==> src/rtl/clk_ctrl_pkg.sv <==
// ---------------------------------------------------------------------------
// clk_ctrl_pkg : state codes and strobe lane helpers for the set-mode sequencer
// Rev 1.0
// ---------------------------------------------------------------------------
`default_nettype none

package clk_ctrl_pkg;

   typedef enum logic [2:0] {
      RUN       = 3'd0,
      SET_HRS   = 3'd1,
      SET_MIN   = 3'd2,
      SET_MONTH = 3'd3,
      SET_DATE  = 3'd4,
      SET_DAY   = 3'd5,
      AL_HRS    = 3'd6,
      AL_MIN    = 3'd7
   } set_state_t;

   localparam int unsigned STB_W     = 5;
   localparam int unsigned STB_HRS   = 0;
   localparam int unsigned STB_MIN   = 1;
   localparam int unsigned STB_MONTH = 2;
   localparam int unsigned STB_DATE  = 3;
   localparam int unsigned STB_DAY   = 4;

   function automatic int unsigned cnt_width(input int unsigned a,
                                             input int unsigned b,
                                             input int unsigned c);
      int unsigned m;
      m = a;
      if (b > m) m = b;
      if (c > m) m = c;
      return $clog2(m + 1);
   endfunction

   // Alarm fields share the hour/minute advance lines with the time fields.
   function automatic logic [STB_W-1:0] field_strobe(input set_state_t s);
      logic [STB_W-1:0] r;
      r = '0;
      case (s)
         SET_HRS, AL_HRS: r[STB_HRS]   = 1'b1;
         SET_MIN, AL_MIN: r[STB_MIN]   = 1'b1;
         SET_MONTH:       r[STB_MONTH] = 1'b1;
         SET_DATE:        r[STB_DATE]  = 1'b1;
         SET_DAY:         r[STB_DAY]   = 1'b1;
         default:         r = '0;
      endcase
      return r;
   endfunction

endpackage

`default_nettype wire

==> src/rtl/btn_edge.sv <==
// ---------------------------------------------------------------------------
// btn_edge : button synchroniser, rise detector and optional hold-to-repeat
// Rev 1.0
// ---------------------------------------------------------------------------
`default_nettype none

module btn_edge #(
   parameter bit          REPEAT   = 1'b0,
   parameter int unsigned HOLD_DLY = 4,
   parameter int unsigned RPT_PER  = 2,
   parameter int unsigned CNT_W    = 5
) (
   input  logic clk,
   input  logic rst,
   input  logic clr,
   input  logic btn,
   output logic rise,
   output logic evt
);

   logic s1_q, s1_d;
   logic s2_q, s2_d;

   always_comb begin
      s1_d = btn;
      s2_d = s1_q;
   end

   always_ff @(posedge clk or negedge rst) begin
      if (!rst) begin
         s1_q <= 1'b0;
         s2_q <= 1'b0;
      end else begin
         s1_q <= s1_d;
         s2_q <= s2_d;
      end
   end

   assign rise = s1_q & ~s2_q;

   generate
      if (REPEAT) begin : g_repeat
         localparam logic [CNT_W-1:0] C_HOLD = CNT_W'(HOLD_DLY);
         localparam logic [CNT_W-1:0] C_LAST = CNT_W'(HOLD_DLY + RPT_PER - 1);

         logic [CNT_W-1:0] hold_q, hold_d;
         logic             rpt;

         // Once the hold delay is reached the count loops over the last
         // RPT_PER values so repeats keep coming for as long as the button is held.
         always_comb begin
            hold_d = hold_q;
            if (!s1_q || clr) begin
               hold_d = '0;
            end else if (hold_q == C_LAST) begin
               hold_d = C_HOLD;
            end else if (hold_q != '1) begin
               hold_d = hold_q + CNT_W'(1);
            end
         end

         always_ff @(posedge clk or negedge rst) begin
            if (!rst) begin
               hold_q <= '0;
            end else begin
               hold_q <= hold_d;
            end
         end

         assign rpt = s1_q && (hold_q == C_HOLD);
         assign evt = rise | rpt;
      end else begin : g_no_repeat
         logic unused_clr;
         assign unused_clr = clr;
         assign evt        = rise;
      end
   endgenerate

endmodule

`default_nettype wire

==> src/rtl/set_mode_ctrl.sv <==
// ---------------------------------------------------------------------------
// set_mode_ctrl : mode/adv/alarm button sequencer driving clock field advances
// Rev 1.0
// ---------------------------------------------------------------------------
`default_nettype none

module set_mode_ctrl
   import clk_ctrl_pkg::*;
#(
   parameter int unsigned HOLD_DLY = 4,
   parameter int unsigned RPT_PER  = 2,
   parameter int unsigned TIMEOUT  = 30
) (
   input  logic       clk,
   input  logic       rst,
   input  logic       mode_btn,
   input  logic       adv_btn,
   input  logic       alarm_btn,
   output logic       timeset,
   output logic       alarmset,
   output logic       hrsadv,
   output logic       minadv,
   output logic       monthadv,
   output logic       dateadv,
   output logic       dayadv,
   output logic [2:0] field
);

   localparam int unsigned       CNT_W       = cnt_width(HOLD_DLY, RPT_PER, TIMEOUT);
   localparam logic [CNT_W-1:0]  C_IDLE_LAST = CNT_W'(TIMEOUT - 1);

   set_state_t       state_q, state_d;
   logic [CNT_W-1:0] idle_q, idle_d;
   logic [STB_W-1:0] stb_q, stb_d;

   logic mode_rise, mode_evt;
   logic adv_rise, adv_evt;
   logic alarm_rise, alarm_evt;
   logic any_rise, timeout, state_chg;

   btn_edge #(.REPEAT(1'b0), .HOLD_DLY(HOLD_DLY), .RPT_PER(RPT_PER), .CNT_W(CNT_W)) u_mode (
      .clk  (clk),
      .rst  (rst),
      .clr  (state_chg),
      .btn  (mode_btn),
      .rise (mode_rise),
      .evt  (mode_evt)
   );

   btn_edge #(.REPEAT(1'b1), .HOLD_DLY(HOLD_DLY), .RPT_PER(RPT_PER), .CNT_W(CNT_W)) u_adv (
      .clk  (clk),
      .rst  (rst),
      .clr  (state_chg),
      .btn  (adv_btn),
      .rise (adv_rise),
      .evt  (adv_evt)
   );

   btn_edge #(.REPEAT(1'b0), .HOLD_DLY(HOLD_DLY), .RPT_PER(RPT_PER), .CNT_W(CNT_W)) u_alarm (
      .clk  (clk),
      .rst  (rst),
      .clr  (state_chg),
      .btn  (alarm_btn),
      .rise (alarm_rise),
      .evt  (alarm_evt)
   );

   assign any_rise = mode_rise | adv_rise | alarm_rise;

   always_ff @(posedge clk or negedge rst) begin
      if (!rst) begin
         state_q <= RUN;
         idle_q  <= '0;
         stb_q   <= '0;
      end else begin
         state_q <= state_d;
         idle_q  <= idle_d;
         stb_q   <= stb_d;
      end
   end

   // A pending button rise counts as activity, so it beats the idle timeout.
   always_comb begin
      state_d = state_q;
      timeout = (state_q != RUN) && (idle_q == C_IDLE_LAST) && !any_rise;
      if (mode_evt) begin
         case (state_q)
            RUN:       state_d = SET_HRS;
            SET_HRS:   state_d = SET_MIN;
            SET_MIN:   state_d = SET_MONTH;
            SET_MONTH: state_d = SET_DATE;
            SET_DATE:  state_d = SET_DAY;
            SET_DAY:   state_d = RUN;
            AL_HRS:    state_d = AL_MIN;
            AL_MIN:    state_d = RUN;
            default:   state_d = RUN;
         endcase
      end else if (alarm_evt && (state_q == RUN)) begin
         state_d = AL_HRS;
      end else if (timeout) begin
         state_d = RUN;
      end
      state_chg = (state_d != state_q);

      idle_d = idle_q;
      if (any_rise || state_chg || (state_q == RUN)) begin
         idle_d = '0;
      end else if (idle_q != '1) begin
         idle_d = idle_q + CNT_W'(1);
      end
   end

   always_comb begin
      stb_d = '0;
      if (adv_evt && !state_chg) begin
         stb_d = field_strobe(state_q);
      end
   end

   assign field    = state_q;
   assign timeset  = state_q inside {SET_HRS, SET_MIN, SET_MONTH, SET_DATE, SET_DAY};
   assign alarmset = state_q inside {AL_HRS, AL_MIN};
   assign hrsadv   = stb_q[STB_HRS];
   assign minadv   = stb_q[STB_MIN];
   assign monthadv = stb_q[STB_MONTH];
   assign dateadv  = stb_q[STB_DATE];
   assign dayadv   = stb_q[STB_DAY];

endmodule

`default_nettype wire

==> config.mk <==
export PLATFORM = ihp-sg13g2
export DESIGN_NAME = set_mode_ctrl
export DESIGN_NICKNAME = d
export VERILOG_FILES = /design/src/rtl/clk_ctrl_pkg.sv /design/src/rtl/btn_edge.sv /design/src/rtl/set_mode_ctrl.sv
export SDC_FILE = /design/constraint.sdc
export NUM_CORES = 1
export LEC_CHECK = 0
export BUFFER_PORTS_ARGS = -buffer_cell sg13g2_buf_1
export CAP_MARGIN = 20
export CORE_AREA = 25 25 94 97
export DETAILED_ROUTE_END_ITERATION = 10
export DIE_AREA = 0 0 119 122
export PLACE_DENSITY_LB_ADDON = 0.05
export SYNTH_ARGS = -nofsm -noshare
export SYNTH_HDL_FRONTEND = slang
export SYNTH_SLANG_ARGS = --single-unit
==> constraint.sdc <==
create_clock -name clk -period 1 [get_ports clk]
set_input_delay 0 -clock clk [delete_from_list [all_inputs] [get_ports clk]]
set_output_delay 0 -clock clk [all_outputs]
set_load 0.02 [all_outputs]
## Yosys cells after proc, flatten, opt, wreduce, memory -nomap -nowiden

Memory sizes are Yosys's and may differ from the RTL's.
Cells that the tools add are included.

- Bits in latches: 0
- Memories: 1
- Input bits: 5
- Memory bits (writable): 0
- Memory bits (read-only): 24
- Output and inout bits: 10
- Bits in registers: 24

- Reductions and logical operators: 19
- Eq/ne operators: 13
- Divide/modulo/power cells: 0
- Shift operators: 0
- Multiplexer cells: 14
- $lt $le $gt $ge: 0
- Bitwise gates (word level): 9
- $mul: 0
- Add/subtract/negate cells: 2

Memory list:

| name | depth | width | rd ports | clocked after memory_dff | write ports | line | text |
|---|---|---|---|---|---|---|---|
| (name not given) | 8 | 3 | 1 | 0 | 0 | set_mode_ctrl.sv:87 | `case (state_q)` |

Operators by type and width:

| cell | count |
|---|---|
| 5-bit 2-to-1 mux | 6 |
| 3-bit == test (second input constant) | 4 |
| 5-bit by 1-bit adder with 5-bit output (second input constant) | 2 |
| 5-bit by 3-bit == test with 1-bit output (second input constant) | 2 |
| 5-bit != test (second input constant) | 2 |
| 3-bit 2-to-1 mux | 3 |
| 3-bit by 2-bit == test with 1-bit output (second input constant) | 2 |
| 3-bit nonzero test | 2 |
| 5-bit == test (second input constant) | 1 |
| 1-bit logical AND | 5 |
| 1-bit 2-to-1 mux | 5 |
| 5-bit nonzero test | 1 |
| 2-bit nonzero test | 2 |
| 2-bit OR reduction | 2 |
| 1-bit AND | 3 |
| 3-bit by 1-bit == test with 1-bit output (second input constant) | 1 |
| 1-bit zero test | 3 |
| 3-bit zero test | 1 |
| 1-bit logical OR | 3 |
| 3-bit != test | 1 |
| 1-bit inverter | 3 |
| 1-bit OR | 3 |

## Depth between registers and ports, before layout

Gate-level depths: netlist of the first run.

- Depth in word-level cells: 13
- Depth in mapped cells: 5
- Mapped depth without buffers: 4

## Cells and area by module

A second synthesis of the first run with hierarchy kept.

- Cells, all modules: 116
- Area, all modules: 2157.2 um^2

Modules (own cells, without submodules):

| module | area each (um^2) | times used | cells an instance | sequential area each (um^2) |
|---|---|---|---|---|
| set_mode_ctrl | 1335.3 | 1 | 76 | 636.9 |
| btn_edge at u_adv | 586.1 | 1 | 32 | 342.9 |
| btn_edge at u_alarm ... | 117.9 | 2 | 4 | 98.0 |

## Worst setup path before layout of the first run

OpenSTA, ideal clock, no wires.

- Path kind: register to register
- Start point: register state_q[1], in the netlist field[1]
- End point: register u_adv.g_repeat.hold_q[1]
- Data arrival time: 0.863 ns
- Library setup time: 0.121 ns
- Path slack: 0.016 ns
- Stages on the path, launching flop included: 6
- Period minus slack after synthesis: 0.984 ns
- Cells stage by stage: dfrbpq_1 buf_8 nor3_2 nor4_2 a221oi_1 nor2b_1

- Word-level cells in the longest chain between the ends: 9
- Elaborated cells between the ends (all ways): 13
- Those cells by class: eq/ne (1); mux (4); reduce/logical (7); memory (1)

RTL lines:

| what | line | text |
|---|---|---|
| start, declared | set_mode_ctrl.sv:32 | `set_state_t state_q, state_d;` |
| start signal, assigned | set_mode_ctrl.sv:76 | `state_q <= state_d;` |
| 3-bit nonzero test | set_mode_ctrl.sv:85 | `timeout = (state_q != RUN) && (idle_q == C_IDLE_LAST) && !any_rise;` |
| 1-bit logical AND (2 in series) | set_mode_ctrl.sv:85 |  |
| 3-bit 2-to-1 mux | set_mode_ctrl.sv:100 | `end else if (timeout) begin` |
| 3-bit 2-to-1 mux | set_mode_ctrl.sv:98 | `end else if (alarm_evt && (state_q == RUN)) begin` |
| 3-bit 2-to-1 mux | set_mode_ctrl.sv:86 | `if (mode_evt) begin` |
| 3-bit != test (*) | set_mode_ctrl.sv:103 | `state_chg = (state_d != state_q);` |
| 1-bit logical OR (*) | btn_edge.sv:53 | `if (!s1_q \|\| clr) begin` |
| 3-bit nonzero test (no line) or 5-bit 2-to-1 mux (tied branches) | - |  |
| end signal, assigned | btn_edge.sv:66 | `hold_q <= hold_d;` |
| end, declared | btn_edge.sv:46 | `logic [CNT_W-1:0] hold_q, hold_d;` |

Every way passes the cells marked *; elsewhere a longest branch is shown, timed or not.
A chain may end at the register's enable or synchronous reset.

## Worst setup path in the final report of the first run

- Start point: register idle_q[0]
- End point: register u_adv.g_repeat.hold_q[1]

- Word-level cells in the longest chain between the ends: 9
- Elaborated cells between the ends (all ways): 10
- Those cells by class: eq/ne (2); mux (4); reduce/logical (4)

RTL lines:

| what | line | text |
|---|---|---|
| start, declared | set_mode_ctrl.sv:33 | `logic [CNT_W-1:0] idle_q, idle_d;` |
| start signal, assigned | set_mode_ctrl.sv:77 | `idle_q <= idle_d;` |
| 5-bit == test (*) | set_mode_ctrl.sv:85 |  |
| 1-bit logical AND (*) (2 in series) | set_mode_ctrl.sv:85 |  |
| 3-bit 2-to-1 mux (*) | set_mode_ctrl.sv:100 |  |
| 3-bit 2-to-1 mux (*) | set_mode_ctrl.sv:98 |  |
| 3-bit 2-to-1 mux (*) | set_mode_ctrl.sv:86 |  |
| 3-bit != test (*) | set_mode_ctrl.sv:103 |  |
| 1-bit logical OR (*) | btn_edge.sv:53 |  |
| 3-bit nonzero test (no line) or 5-bit 2-to-1 mux (tied branches) | - |  |

Marks and branches as above.

==> key figures, run 1 <==
Run
  – Max Cap Viol: 0

Drt
  – Via Count: roughly 880
  – DRT antenna net count: 0
  – Via density: ~5.8
  – DRC Markers: 0
  – Iter 0 DRT Violations: 37
  – Initial DRT Pass Iterations: 4
  – Drt wl/cell: ~22 um
  – Drt total wl: 3.35 mm

Cells and area
  – Most common cell after layout, fill and taps aside: buf_1
  – Area of the multi-input gates: approximately 780 um^2
  – Area grow syn2layout: 16.1%
  – Share of cells above drive strength 1: 0.0987
  – Reg area: around 1200 um^2
  – Fin nets: 159
  – Antenna cells: 0
  – Most frequent cells in the layout: buf_1, dfrbpq_1, a21oi_1, and2_1, buf_2
  – Fill cells: about 280
  – Final Non-Filler Cells: 152
  – Final Core Density: 0.509

Worst setup path
  – Worst-path maximum fanout: 5
  – Crit path kind: reg -> reg
  – Worst EP required: about 1100 ps
  – Crit path launch type: flop
  – R2R Path End: u_adv.g_repeat.hold_q[1]
  – Worst setup path startpoint: idle_q[0]
  – Critical Path End Type: flop
  – R2R depth: 4
  – Reg2reg setup slack: ~12 ps
  – Reg2reg start: idle_q[0]
  – Crit path arrival time: ~1100 ps
  – Worst Setup EP: u_adv.g_repeat.hold_q[1]

Power
  – Seq pwr share: 0.660
  – Comb power frac: 0.214
  – PwrDens: 942 nW/um^2
  – P_sw: just over 0.5 mW
  – Peak supply drop: 4930 uV
  – Static leakage: ~150 nW
  – Sw frac: 0.231
  – Clock network fraction of total power: 0.126
  – Internal power: roughly 1.7 mW

Clock network
  – CTS HTree Levels: 2
  – CTS tree: done
  – Sink Count: 24
  – Root Driver: buf_2
  – Longest Clk Path Bufs: 2
  – Later-pin clock latency in the skew report: between 150 and 200 ps
  – Num CTS Buffers: 5
  – Clock edge transition at the registers on the reported setup and hold paths: 70 ps

Placed design
  – Port bufs: 14
  – Post-placement cell count: 142
  – Dpl hpwl: 2.64 mm
  – GP Congestion: between 0.4 and 0.5

Timing
  – Worst Skew: 11.5 ps
  – Pins over their fanout limit: 0
  – Final setup vio count: 0
  – Crit path time final: roughly 990 ps
  – FMAX: 1010 MHz
  – Max-slew headroom: 0.892
  – Final hold vios: 0
  – Final period util: 0.988
  – Worst slew pin tran: roughly 270 ps
  – Final Slew Violations: 0
  – Worst hold slack: approximately 140 ps
  – Unrepaired setup endpoints after global routing: yes

Global routing
  – First-pass GRT wire length: around 5.6 mm
  – GRT Util Overall: 0.0350
  – GR Overflow Total: 0
  – Number of global-route vias before repair: 928
  – Largest net degree at the start of global routing: 9
  – Initial antenna violation count: 0

Synth
  – #FFs+latches synth: 24
  – Area of the mapped netlist: around 2000 um^2
  – Yosys cell types: 23
  – Yosys warning total: 1
  – Sequential cell area fraction in the yosys report: 0.579
  – Synth Instances: 110
  – Syn Nets: between 100 and 150
  – Mapped Avg Cell Area: 18.5 um^2

Die
  – Die extent in x: approximately 120 um
  – Core Footprint: 4640 um^2
  – Row count: 18
  – TAP cells: 0
  – Die height: ~120 um
  – I/O Pins: 15
  – Die Area: approximately 15,000 um^2
  – Starting Density: 0.438

Min path
  – Min-Delay Path Class: in -> async

Outcome
  – Status: finished, final reports clean
Yosys cell counts:
| library cell | n | area [um^2] |
|---|---|---|
| o21ai_1 | 7 | 63.5 |
| nand2_1 | 5 | 36.3 |
| xor2_1 | 1 | 14.5 |
| buf_8 | 2 | 47.2 |
| nand2b_1 | 3 | 27.2 |
| and2_1 | 10 | 90.7 |
| a21o_1 | 1 | 12.7 |
| nor3_1 | 5 | 45.4 |
| and3_1 | 2 | 25.4 |
| nor4_2 | 1 | 21.8 |
| a21oi_1 | 11 | 99.8 |
| nand4_1 | 4 | 43.5 |
| or2_1 | 1 | 9.07 |
| nor2b_1 | 5 | 45.4 |
| dfrbpq_1 | 24 | 1180 |
| a221oi_1 | 3 | 43.5 |
| nand3_1 | 4 | 36.3 |
| mux2_1 | 1 | 18.1 |
| and4_1 | 4 | 58.1 |
| nor3_2 | 1 | 16.3 |
| or3_1 | 1 | 12.7 |
| inv_1 | 7 | 38.1 |
| nor2_1 | 7 | 50.8 |
repair_timing:
| item | in CTS | in global routing |
|---|---|---|
| setup buffers | 1 | 1 |
| cloned | 0 | 0 |
| pin swaps | 3 | 12 |
| hold buffers | 3 | 0 |
| hold endpoints to repair | 3 | 0 |
| setup endpoints to repair | 4 | 14 |
| gates resized for setup | 0 | 5 |
logic make-up after synthesis:
| kind of cell | after synthesis | share of synthesized area |
|---|---|---|
| and+or+nand+nor | 53 | 0.255 |
| xor gates and xnor gates | 1 | 0.00714 |
| muxes | 1 | 0.00893 |
| AOI/OAI and AO/OA | 22 | 0.108 |
| DFF | 24 | 0.579 |
| buffers and inverters | 9 | 0.0420 |
power by group through the flow:
stage / Clock, mW / Sequential (mW) / Combinational [mW]
2_1_floorplan: 0 / 1.53 / 0.327
3_3_place_gp: 0 / 1.49 / 0.454
3_5_place_dp: 0 / 1.49 / 0.467
4_1_cts: 0.293 / 1.46 / 0.477
5_1_grt: 0.337 / 1.47 / 0.537
6_report: 0.280 / 1.47 / 0.475
through the flow:
step | total power [mW] | cell area (um^2) | TNS, ps | worst slack (ps)
finish | 2.22 | 2360 | 0 | 11.7
global route | 2.34 | 2360 | -903 | -95.8
CTS | 2.23 | 2340 | 0 | 0.733
detailed placement | 1.95 | 2240 | 0 | 16.3
global placement | 1.94 | 2240 | 0 | 14.2
floorplan | 1.85 | 2030 | 0 | 16.0
how the worst min path moves through the flow:
stage | from | end | slack (ps)
final | rst | field[0] | 140
after global routing | rst | field[0] | 130
after CTS | rst | field[0] | 130
after detailed placement | alarm_btn | u_alarm.s1_q | 80
after global placement | adv_btn | u_adv.s1_q | 90
after floorplan | adv_btn | u_adv.s1_q | 30
sequential cells by signal (all words and copies together), names as in the netlist:
| name | cells |
|---|---|
| idle_q | 5 |
| stb_q | 5 |
| u_adv.g_repeat.hold_q | 5 |
| field | 3 |
| u_adv.s1_q | 1 |
| u_adv.s2_q | 1 |
| u_alarm.s1_q | 1 |
| u_alarm.s2_q | 1 |
| u_mode.s1_q | 1 |
| u_mode.s2_q | 1 |
per-layer routing:
layer / part of all wire / global-route usage / wire, um / vias up
Metal2: 0.55 / 0.0891 / 1840 / 378
Metal1: - / - / - / 495
Metal5: 0 / 0 / 0 / -
Metal3: 0.44 / 0.0550 / 1480 / 5
Metal4: 0.0084 / 0.000670 / 28 / 0
final cells by class:
| class | instances | area share |
|---|---|---|
| sequential | 24 | 0.501 |
| multi-input combinational | 77 | 0.330 |
| timing repair buffer | 39 | 0.134 |
| clock buffer | 5 | 0.0192 |
| inverter | 7 | 0.0162 |
critical path, stage by stage, from the launching register on:
cell and delay [ps]:
dfrbpq_1 210, nand4_1 170, nor4_2 200, a221oi_1 170, nor2b_2 120
(Power assumes the default switching activity.)
==> run 2: changes to the inputs <==
--- a/config.mk
+++ b/config.mk
@@ -5,6 +5,7 @@
 export SDC_FILE = /design/constraint.sdc
 export NUM_CORES = 1
 export LEC_CHECK = 0
+export ABC_AREA = 1
 export BUFFER_PORTS_ARGS = -buffer_cell sg13g2_buf_1
 export CAP_MARGIN = 20
 export CORE_AREA = 25 25 94 97
==> run 2 against run 1 <==
  * The run now ends with setup timing unresolved
  * First-iteration DRC count is 62% higher
  * Final area rose by 18%
  * Cell count rose by 32%
  * Non-clock buffer count is 23 higher
  * Power up 9.9%
  * Count of clock-buffer cells in the layout grew 1
  * Fmax fell by 24%
  * Die area unchanged
  * Clock skew decreased by 4.0 ps
  * Critical path depth up 8
  * Sequential share of layout area decreased by 7.5 points
  * Largest power group unchanged
==> key figures, run 2 <==
Drt
  – Via density: 5.10 (was 5.78)
  – Via Count: 1,020 (was 878)
  – Metal2 Wirelength: 2.15 mm (was 1.84 mm)
  – Metal4 routed WL: 47 um (was 28 um)
  – DRT antenna net count: 0 (unchanged)
  – Iter 0 DRT Violations: 60 (was 37)
  – Drt total wl: 3.77 mm (was 3.35 mm)
  – Max Used Layer: Metal4 (unchanged)
  – DRC Markers: 0 (unchanged)
  – Initial DRT Pass Iterations: 4 (unchanged)
  – WL Metal3: 1.57 mm (was 1.48 mm)
  – Drt wl/cell: 18.9 um (was 22.0 um)

Timing
  – Min setup slack post-route: -295 ps (was 11.7 ps)
  – Final setup vio count: 15 (was 0)
  – Worst slew pin tran: 228 ps (was 271 ps)
  – Max-slew headroom: 0.909 (was 0.892)
  – Worst hold slack: 121 ps (was 136 ps)
  – Final hold vios: 0 (unchanged)
  – Unrepaired setup endpoints after global routing: yes (unchanged)
  – Final Slew Violations: 0 (unchanged)
  – Final period util: 1.30 (was 0.988)
  – Pins over their fanout limit: 0 (unchanged)
  – FMAX: 772 MHz (was 1010 MHz)
  – Worst Skew: 7.50 ps (was 11.5 ps)
  – Crit path time final: 1300 ps (was 988 ps)

Synth
  – Syn Nets: 137 (was 115)
  – #FFs+latches synth: 24 (unchanged)
  – Mapped Avg Cell Area: 15.6 um^2 (was 18.5 um^2)
  – Synth area leaders: dfrbpq_1, nor3_1, nand2_1 (was dfrbpq_1, a21oi_1, and2_1)
  – Post-synth top area share: 0.571 (was 0.579)
  – Area of the mapped netlist: 2060 um^2 (was 2030 um^2)
  – Most common cell in the netlist: dfrbpq_1 (unchanged)
  – Yosys top cell by area: dfrbpq_1 (unchanged)
  – List of most frequent post-synthesis cells: dfrbpq_1, inv_1, nand2_1, nor3_1, nand3_1 (was dfrbpq_1, a21oi_1, and2_1)
  – Yosys cell types: 17 (was 23)
  – Yosys warning total: 1 (unchanged)
  – Sequential cell area fraction in the yosys report: 0.571 (was 0.579)
  – Main synth FF type: dfrbpq_1 (unchanged)
  – Synth Instances: 132 (was 110)

Worst setup path
  – Worst-path maximum fanout: 5 (unchanged)
  – Critical Path End Type: flop (unchanged)
  – Crit path arrival time: 1370 ps (was 1060 ps)
  – Worst EP required: 1080 ps (was 1070 ps)
  – Crit path launch type: flop (unchanged)
  – Crit path kind: reg -> reg (unchanged)

Die
  – Core Footprint: 4640 um^2 (unchanged)
  – Die height: 122 um (unchanged)
  – I/O Pins: 15 (unchanged)
  – Row count: 18 (unchanged)
  – TAP cells: 0 (unchanged)
  – Die Area: 14,500 um^2 (unchanged)
  – Starting Density: 0.444 (was 0.438)
  – Die extent in x: 119 um (unchanged)

Cells and area
  – Final Core Density: 0.600 (was 0.509)
  – Most frequent cells in the layout: buf_1, dfrbpq_1, inv_1, nand2_2 (was buf_1, dfrbpq_1, a21oi_1, and2_1, buf_2)
  – Area grow syn2layout: 35.1% (was 16.1%)
  – Share of cells above drive strength 1: 0.275 (was 0.0987)
  – Most common cell after layout, fill and taps aside: buf_1 (unchanged)
  – Largest regs: idle_q x5, stb_q x5, u_adv.g_repeat.hold_q x5 (unchanged)
  – Fin nets: 206 (was 159)
  – Antenna cells: 0 (unchanged)

Placed design
  – Dpl ws: -280 ps (was 16.3 ps)
  – GP Congestion: 0.498 (was 0.491)
  – Dpl hpwl: 2.70 mm (was 2.64 mm)
  – Port bufs: 14 (unchanged)

Global routing
  – First-pass GRT wire length: 6.52 mm (was 5.57 mm)
  – Number of global-route vias before repair: 1,126 (was 928)
  – GRT Util Overall: 0.0408 (was 0.0350)
  – GR Overflow Total: 0 (unchanged)
  – Largest net degree at the start of global routing: 9 (unchanged)
  – Initial antenna violation count: 0 (unchanged)

Outcome
  – Status: complete, but fails checks (was finished, final reports clean)
  – Failing checks: setup timing

Clock network
  – Root Driver: buf_2 (unchanged)
  – Clock edge transition at the registers on the reported setup and hold paths: 70 ps (about the same)
  – CTS HTree Levels: 2 (unchanged)
  – Num CTS Buffers: 5 (unchanged)
  – Sink Count: 24 (unchanged)
  – Longest Clk Path Bufs: 2 (unchanged)
  – CTS tree: done (unchanged)
  – Later-pin clock latency in the skew report: 200 ps (was 190 ps)

Power
  – Static leakage: 130 nW (was 151 nW)
  – PwrDens: 877 nW/um^2 (was 942 nW/um^2)
  – Total chip power: 2.44 mW (was 2.22 mW)
  – Peak supply drop: 4310 uV (was 4930 uV)

Run
  – Max Cap Viol: 0 (unchanged)

Min path
  – Min-Delay Path Class: in -> async (unchanged)
run 2: cell types whose count changed after synthesis, sizes merged, moves of 5 or more:
cell	change
and2	-10
nand3	+6
nand2	+16
inv	+19
nor3	+10
a21oi	-5
run 2: what timing repair did:
action / CTS / global route
setup endpoints to repair: 15 / 18
endpoints found under the hold margin: 3 / 0
gates cloned: 0 / 0
gates resized for setup: 17 / 8
setup buffers: 18 / 3
hold buffers: 3 / 0
pin swaps: 3 / 2
run 2: final timing paths:
check,from,to,slack [ps],depth (start not counted)
max,field[0],stb_q[2],-300,12
min,rst,field[0],120,1
min in group clk,u_alarm.s1_q,u_alarm.s2_q,220,0
max in group asynchronous,rst,u_adv.s1_q,580,2
max reg2reg,field[0],stb_q[2],-300,12
min reg2reg,u_alarm.s1_q,u_alarm.s2_q,220,0
run 2: kinds of logic after synthesis:
| family | count (synthesis) | synth area share |
|---|---|---|
| buffers and inverters | 26 | 0.0767 |
| AND/OR/NAND/NOR | 66 | 0.277 |
| AO/OA/AOI/OAI | 16 | 0.0758 |
| flip-flops | 24 | 0.571 |
run 2: report_power, final:
part           switching [mW]  internal [mW]
registers              0.0354           1.38
logic                   0.385          0.342
clock network           0.190          0.111
total                   0.611           1.83
run 2: per-layer routing:
metal / vias to the layer above / GRT usage
Metal1: 577 / -
Metal2: 436 / 0.107
Metal3: 7 / 0.0622
Metal4: 0 / 0
Metal5: - / 0
run 2: area by class of cell:
cell class / instances / area, um^2
timing repair buffer: 62 / 543
clock buffer: 6 / 52.6
sequential: 24 / 1180
inverter: 26 / 171
multi-input combinational: 82 / 833
fill: 255 / 1860
run 2: critical path, stage by stage (launching register included):
cell and delay, ps:
dfrbpq_2 210, inv_4 30, nand3_1 140, nand3_1 110
nand2_1 100, nand2_2 60, nand2_2 50, nand2_1 40
nand3_1 100, nor2b_2 80, nand3_1 100, buf_4 110
nor2b_1 50
run 2: per-stage QoR:
stage | area, um^2 | std cells | TNS [ps]
5_1_grt | 2780 | 200 | -5570
3_3_place_gp | 2500 | 184 | -2960
6_report | 2780 | 200 | -3980
2_1_floorplan | 2080 | 132 | -1470
3_5_place_dp | 2500 | 184 | -3270
4_1_cts | 2830 | 211 | -3150
==> run 3: changes to the inputs <==
--- a/config.mk
+++ b/config.mk
@@ -11,7 +11,7 @@
 export CORE_AREA = 25 25 94 97
 export DETAILED_ROUTE_END_ITERATION = 10
 export DIE_AREA = 0 0 119 122
-export PLACE_DENSITY_LB_ADDON = 0.05
+export PLACE_DENSITY = 0.75
 export SYNTH_ARGS = -nofsm -noshare
 export SYNTH_HDL_FRONTEND = slang
 export SYNTH_SLANG_ARGS = --single-unit
==> constraint.sdc (replaced) <==
create_clock -name clk -period 1.6 [get_ports clk]
set_input_delay 0 -clock clk [delete_from_list [all_inputs] [get_ports clk]]
set_output_delay 0 -clock clk [all_outputs]
set_load 0.02 [all_outputs]
==> run 3 against run 2 <==
  * Critical path depth decreased by 1
  * Critical endpoint is now stb_q[4]
  * Clock power decreased by 40%
  * First-iteration DRC count increased by 5.0%
  * Largest power group unchanged
  * Global-route usage decreased by 0.53 points
  * The run now ends clean
  * Clock skew about the same
  * Final area decreased by 18%
  * Cell count decreased by 21%
==> key figures, run 3 (synthesized netlist as in run 2, its figures left out) <==
Clock network
  – Num CTS Buffers: 5 (unchanged)
  – CTS HTree Levels: 2 (unchanged)
  – Longest Clk Path Bufs: 2 (unchanged)
  – Sink Count: 24 (unchanged)
  – Later-pin clock latency in the skew report: 200 ps (about the same)
  – CTS tree: done (unchanged)
  – Post-CTS setup buffer count: 0 (was 18)
  – Root Driver: buf_2 (unchanged)
  – Clock edge transition at the registers on the reported setup and hold paths: 70 ps (about the same)

Drt
  – DRT antenna net count: 0 (unchanged)
  – Via Count: 932 (was 1,020)
  – Initial DRT Pass Iterations: 4 (unchanged)
  – Metal2 Wirelength: 2.06 mm (was 2.15 mm)
  – WL Metal3: 1.18 mm (was 1.57 mm)
  – Metal4 routed WL: 181 um (was 47 um)
  – Iter 0 DRT Violations: 63 (was 60)
  – DRC Markers: 0 (unchanged)
  – Drt wl/cell: 21.5 um (was 18.9 um)
  – Drt total wl: 3.42 mm (was 3.77 mm)
  – Via density: 5.86 (was 5.10)

Worst setup path
  – R2R Path End: stb_q[4] (was stb_q[2])
  – Worst EP required: 1660 ps (was 1080 ps)
  – Crit path arrival time: 1490 ps (was 1370 ps)
  – Worst setup path startpoint: field[0] (unchanged)
  – Reg2reg start: field[0] (unchanged)
  – Crit path launch type: flop (unchanged)
  – Reg2reg setup slack: 180 ps (was -300 ps)
  – Critical Path End Type: flop (unchanged)
  – Worst-path maximum fanout: 8 (was 5)
  – R2R depth: 11 (was 12)
  – Crit path kind: reg -> reg (unchanged)

Global routing
  – Grt Metal2 use: 0.108 (was 0.107)
  – First-pass GRT wire length: 5.62 mm (was 6.52 mm)
  – Busiest layer in global routing: Metal2 (unchanged)
  – Metal3 GRT Util: 0.0433 (was 0.0622)
  – Largest net degree at the start of global routing: 9 (unchanged)
  – GR Overflow Total: 0 (unchanged)
  – GRT Util Overall: 0.0355 (was 0.0408)
  – Number of global-route vias before repair: 910 (was 1,126)
  – Initial antenna violation count: 0 (unchanged)
  – Global routing Metal4 resource utilization: 0 (unchanged)

Timing
  – Unrepaired setup endpoints after global routing: no (was yes)
  – Final hold vios: 0 (unchanged)
  – Pins over their fanout limit: 0 (unchanged)
  – Final setup vio count: 0 (was 15)
  – Final period util: 0.889 (was 1.30)
  – FMAX: 703 MHz (was 772 MHz)
  – Worst slew pin tran: 229 ps (was 228 ps)
  – Final Slew Violations: 0 (unchanged)
  – Min setup slack post-route: 178 ps (was -295 ps)
  – Crit path time final: 1420 ps (was 1300 ps)
  – Worst Skew: 7.48 ps (was 7.50 ps)
  – TNS Setup: 0 ps (was -3980 ps)
  – Max-slew headroom: 0.909 (about the same)

Placed design
  – Dpl hpwl: 2.66 mm (was 2.70 mm)
  – GP Congestion: 0.458 (was 0.498)
  – Dpl ws: 197 ps (was -280 ps)
  – Port bufs: 14 (unchanged)

Power
  – PwrDens: 587 nW/um^2 (was 877 nW/um^2)
  – Peak supply drop: 4460 uV (was 4310 uV)
  – Static leakage: 153 nW (was 130 nW)

Outcome
  – Status: finished, final reports clean (was complete, but fails checks)

Cells and area
  – Share of cells above drive strength 1: 0.119 (was 0.275)
  – Fin nets: 166 (was 206)
  – Area grow syn2layout: 11.4% (was 35.1%)
  – Antenna cells: 0 (unchanged)
  – Most frequent cells in the layout: dfrbpq_1, inv_1, buf_1, nand2_1, nor3_1 (was buf_1, dfrbpq_1, inv_1, nand2_2)
  – Largest regs: idle_q x5, stb_q x5, u_adv.g_repeat.hold_q x5 (unchanged)
  – Most common cell after layout, fill and taps aside: dfrbpq_1 (was buf_1)

Die
  – Row count: 18 (unchanged)
  – Core Footprint: 4640 um^2 (unchanged)
  – TAP cells: 0 (unchanged)
  – I/O Pins: 15 (unchanged)
  – Die Area: 14,500 um^2 (unchanged)
  – Die height: 122 um (unchanged)
  – Die extent in x: 119 um (unchanged)
  – Starting Density: 0.444 (unchanged)

Run
  – Max Cap Viol: 0 (unchanged)

Min path
  – Min-Delay Path Class: in -> async (unchanged)
## run 3: cell count changes in the layout (fill, tap and decap cells not counted), sizes merged
cell / before / now
buf: 65 / 24
## run 3: metal layers
| layer | share of wire | vias up |
|---|---|---|
| Metal5 | 0 | - |
| Metal4 | 0.053 | 0 |
| Metal3 | 0.34 | 38 |
| Metal2 | 0.60 | 398 |
| Metal1 | - | 496 |
## run 3: how the worst max path moves through the flow
stage | endpoint | slack, ps | cells past startpoint
3_3_place_gp | idle_q[3] | 220 | 12
4_1_cts | idle_q[2] | 170 | 12
5_1_grt | idle_q[3] | 10 | 12
2_1_floorplan | stb_q[0] | 350 | 10
3_5_place_dp | idle_q[4] | 200 | 12
6_report | stb_q[4] | 180 | 11
## run 3: cell type report
class	count	area, um^2
clock buffer	5	45.4
fill	282	2340
inverter	26	158
multi-input combinational	82	726
sequential	24	1180
timing repair buffer	22	187
## run 3: timing repair
action,CTS,global route
endpoints found under the hold margin,3,0
setup endpoints to repair,0,1
resized for setup,0,1
hold buffers,3,0
## run 3: where the power goes
part	internal (mW)	switching, mW	total, mW
registers	0.857	0.0314	0.888
clock network	0.0627	0.119	0.182
logic	0.102	0.175	0.277
total	1.02	0.325	1.35
## run 3: per-stage QoR
| step | hold WS, ps | util | total power [mW] | instance area [um^2] | std cells |
|---|---|---|---|---|---|
| 2_1_floorplan | 32.2 | - | 1.08 | 2060 | 132 |
| 6_report | 97.6 | 0.495 | 1.35 | 2290 | 159 |
| 5_1_grt | 92.9 | 0.495 | 1.41 | 2290 | 159 |
| 3_5_place_dp | 84.2 | 0.474 | 1.17 | 2200 | 151 |
| 3_3_place_gp | 86.9 | 0.474 | 1.16 | 2200 | 151 |
| 4_1_cts | 96.2 | 0.494 | 1.35 | 2290 | 159 |
## run 3: critical path, cell delays in order (launching register included)
cell and delay [ps]:
dfrbpq_1 290, inv_4 80, nand3_1 90, nand3_1 180
nand2_1 80, nand2_2 70, nand2_2 50, nand2_2 40
nand2_1 40, nor2b_2 120, nand3_1 170, nor2b_1 100
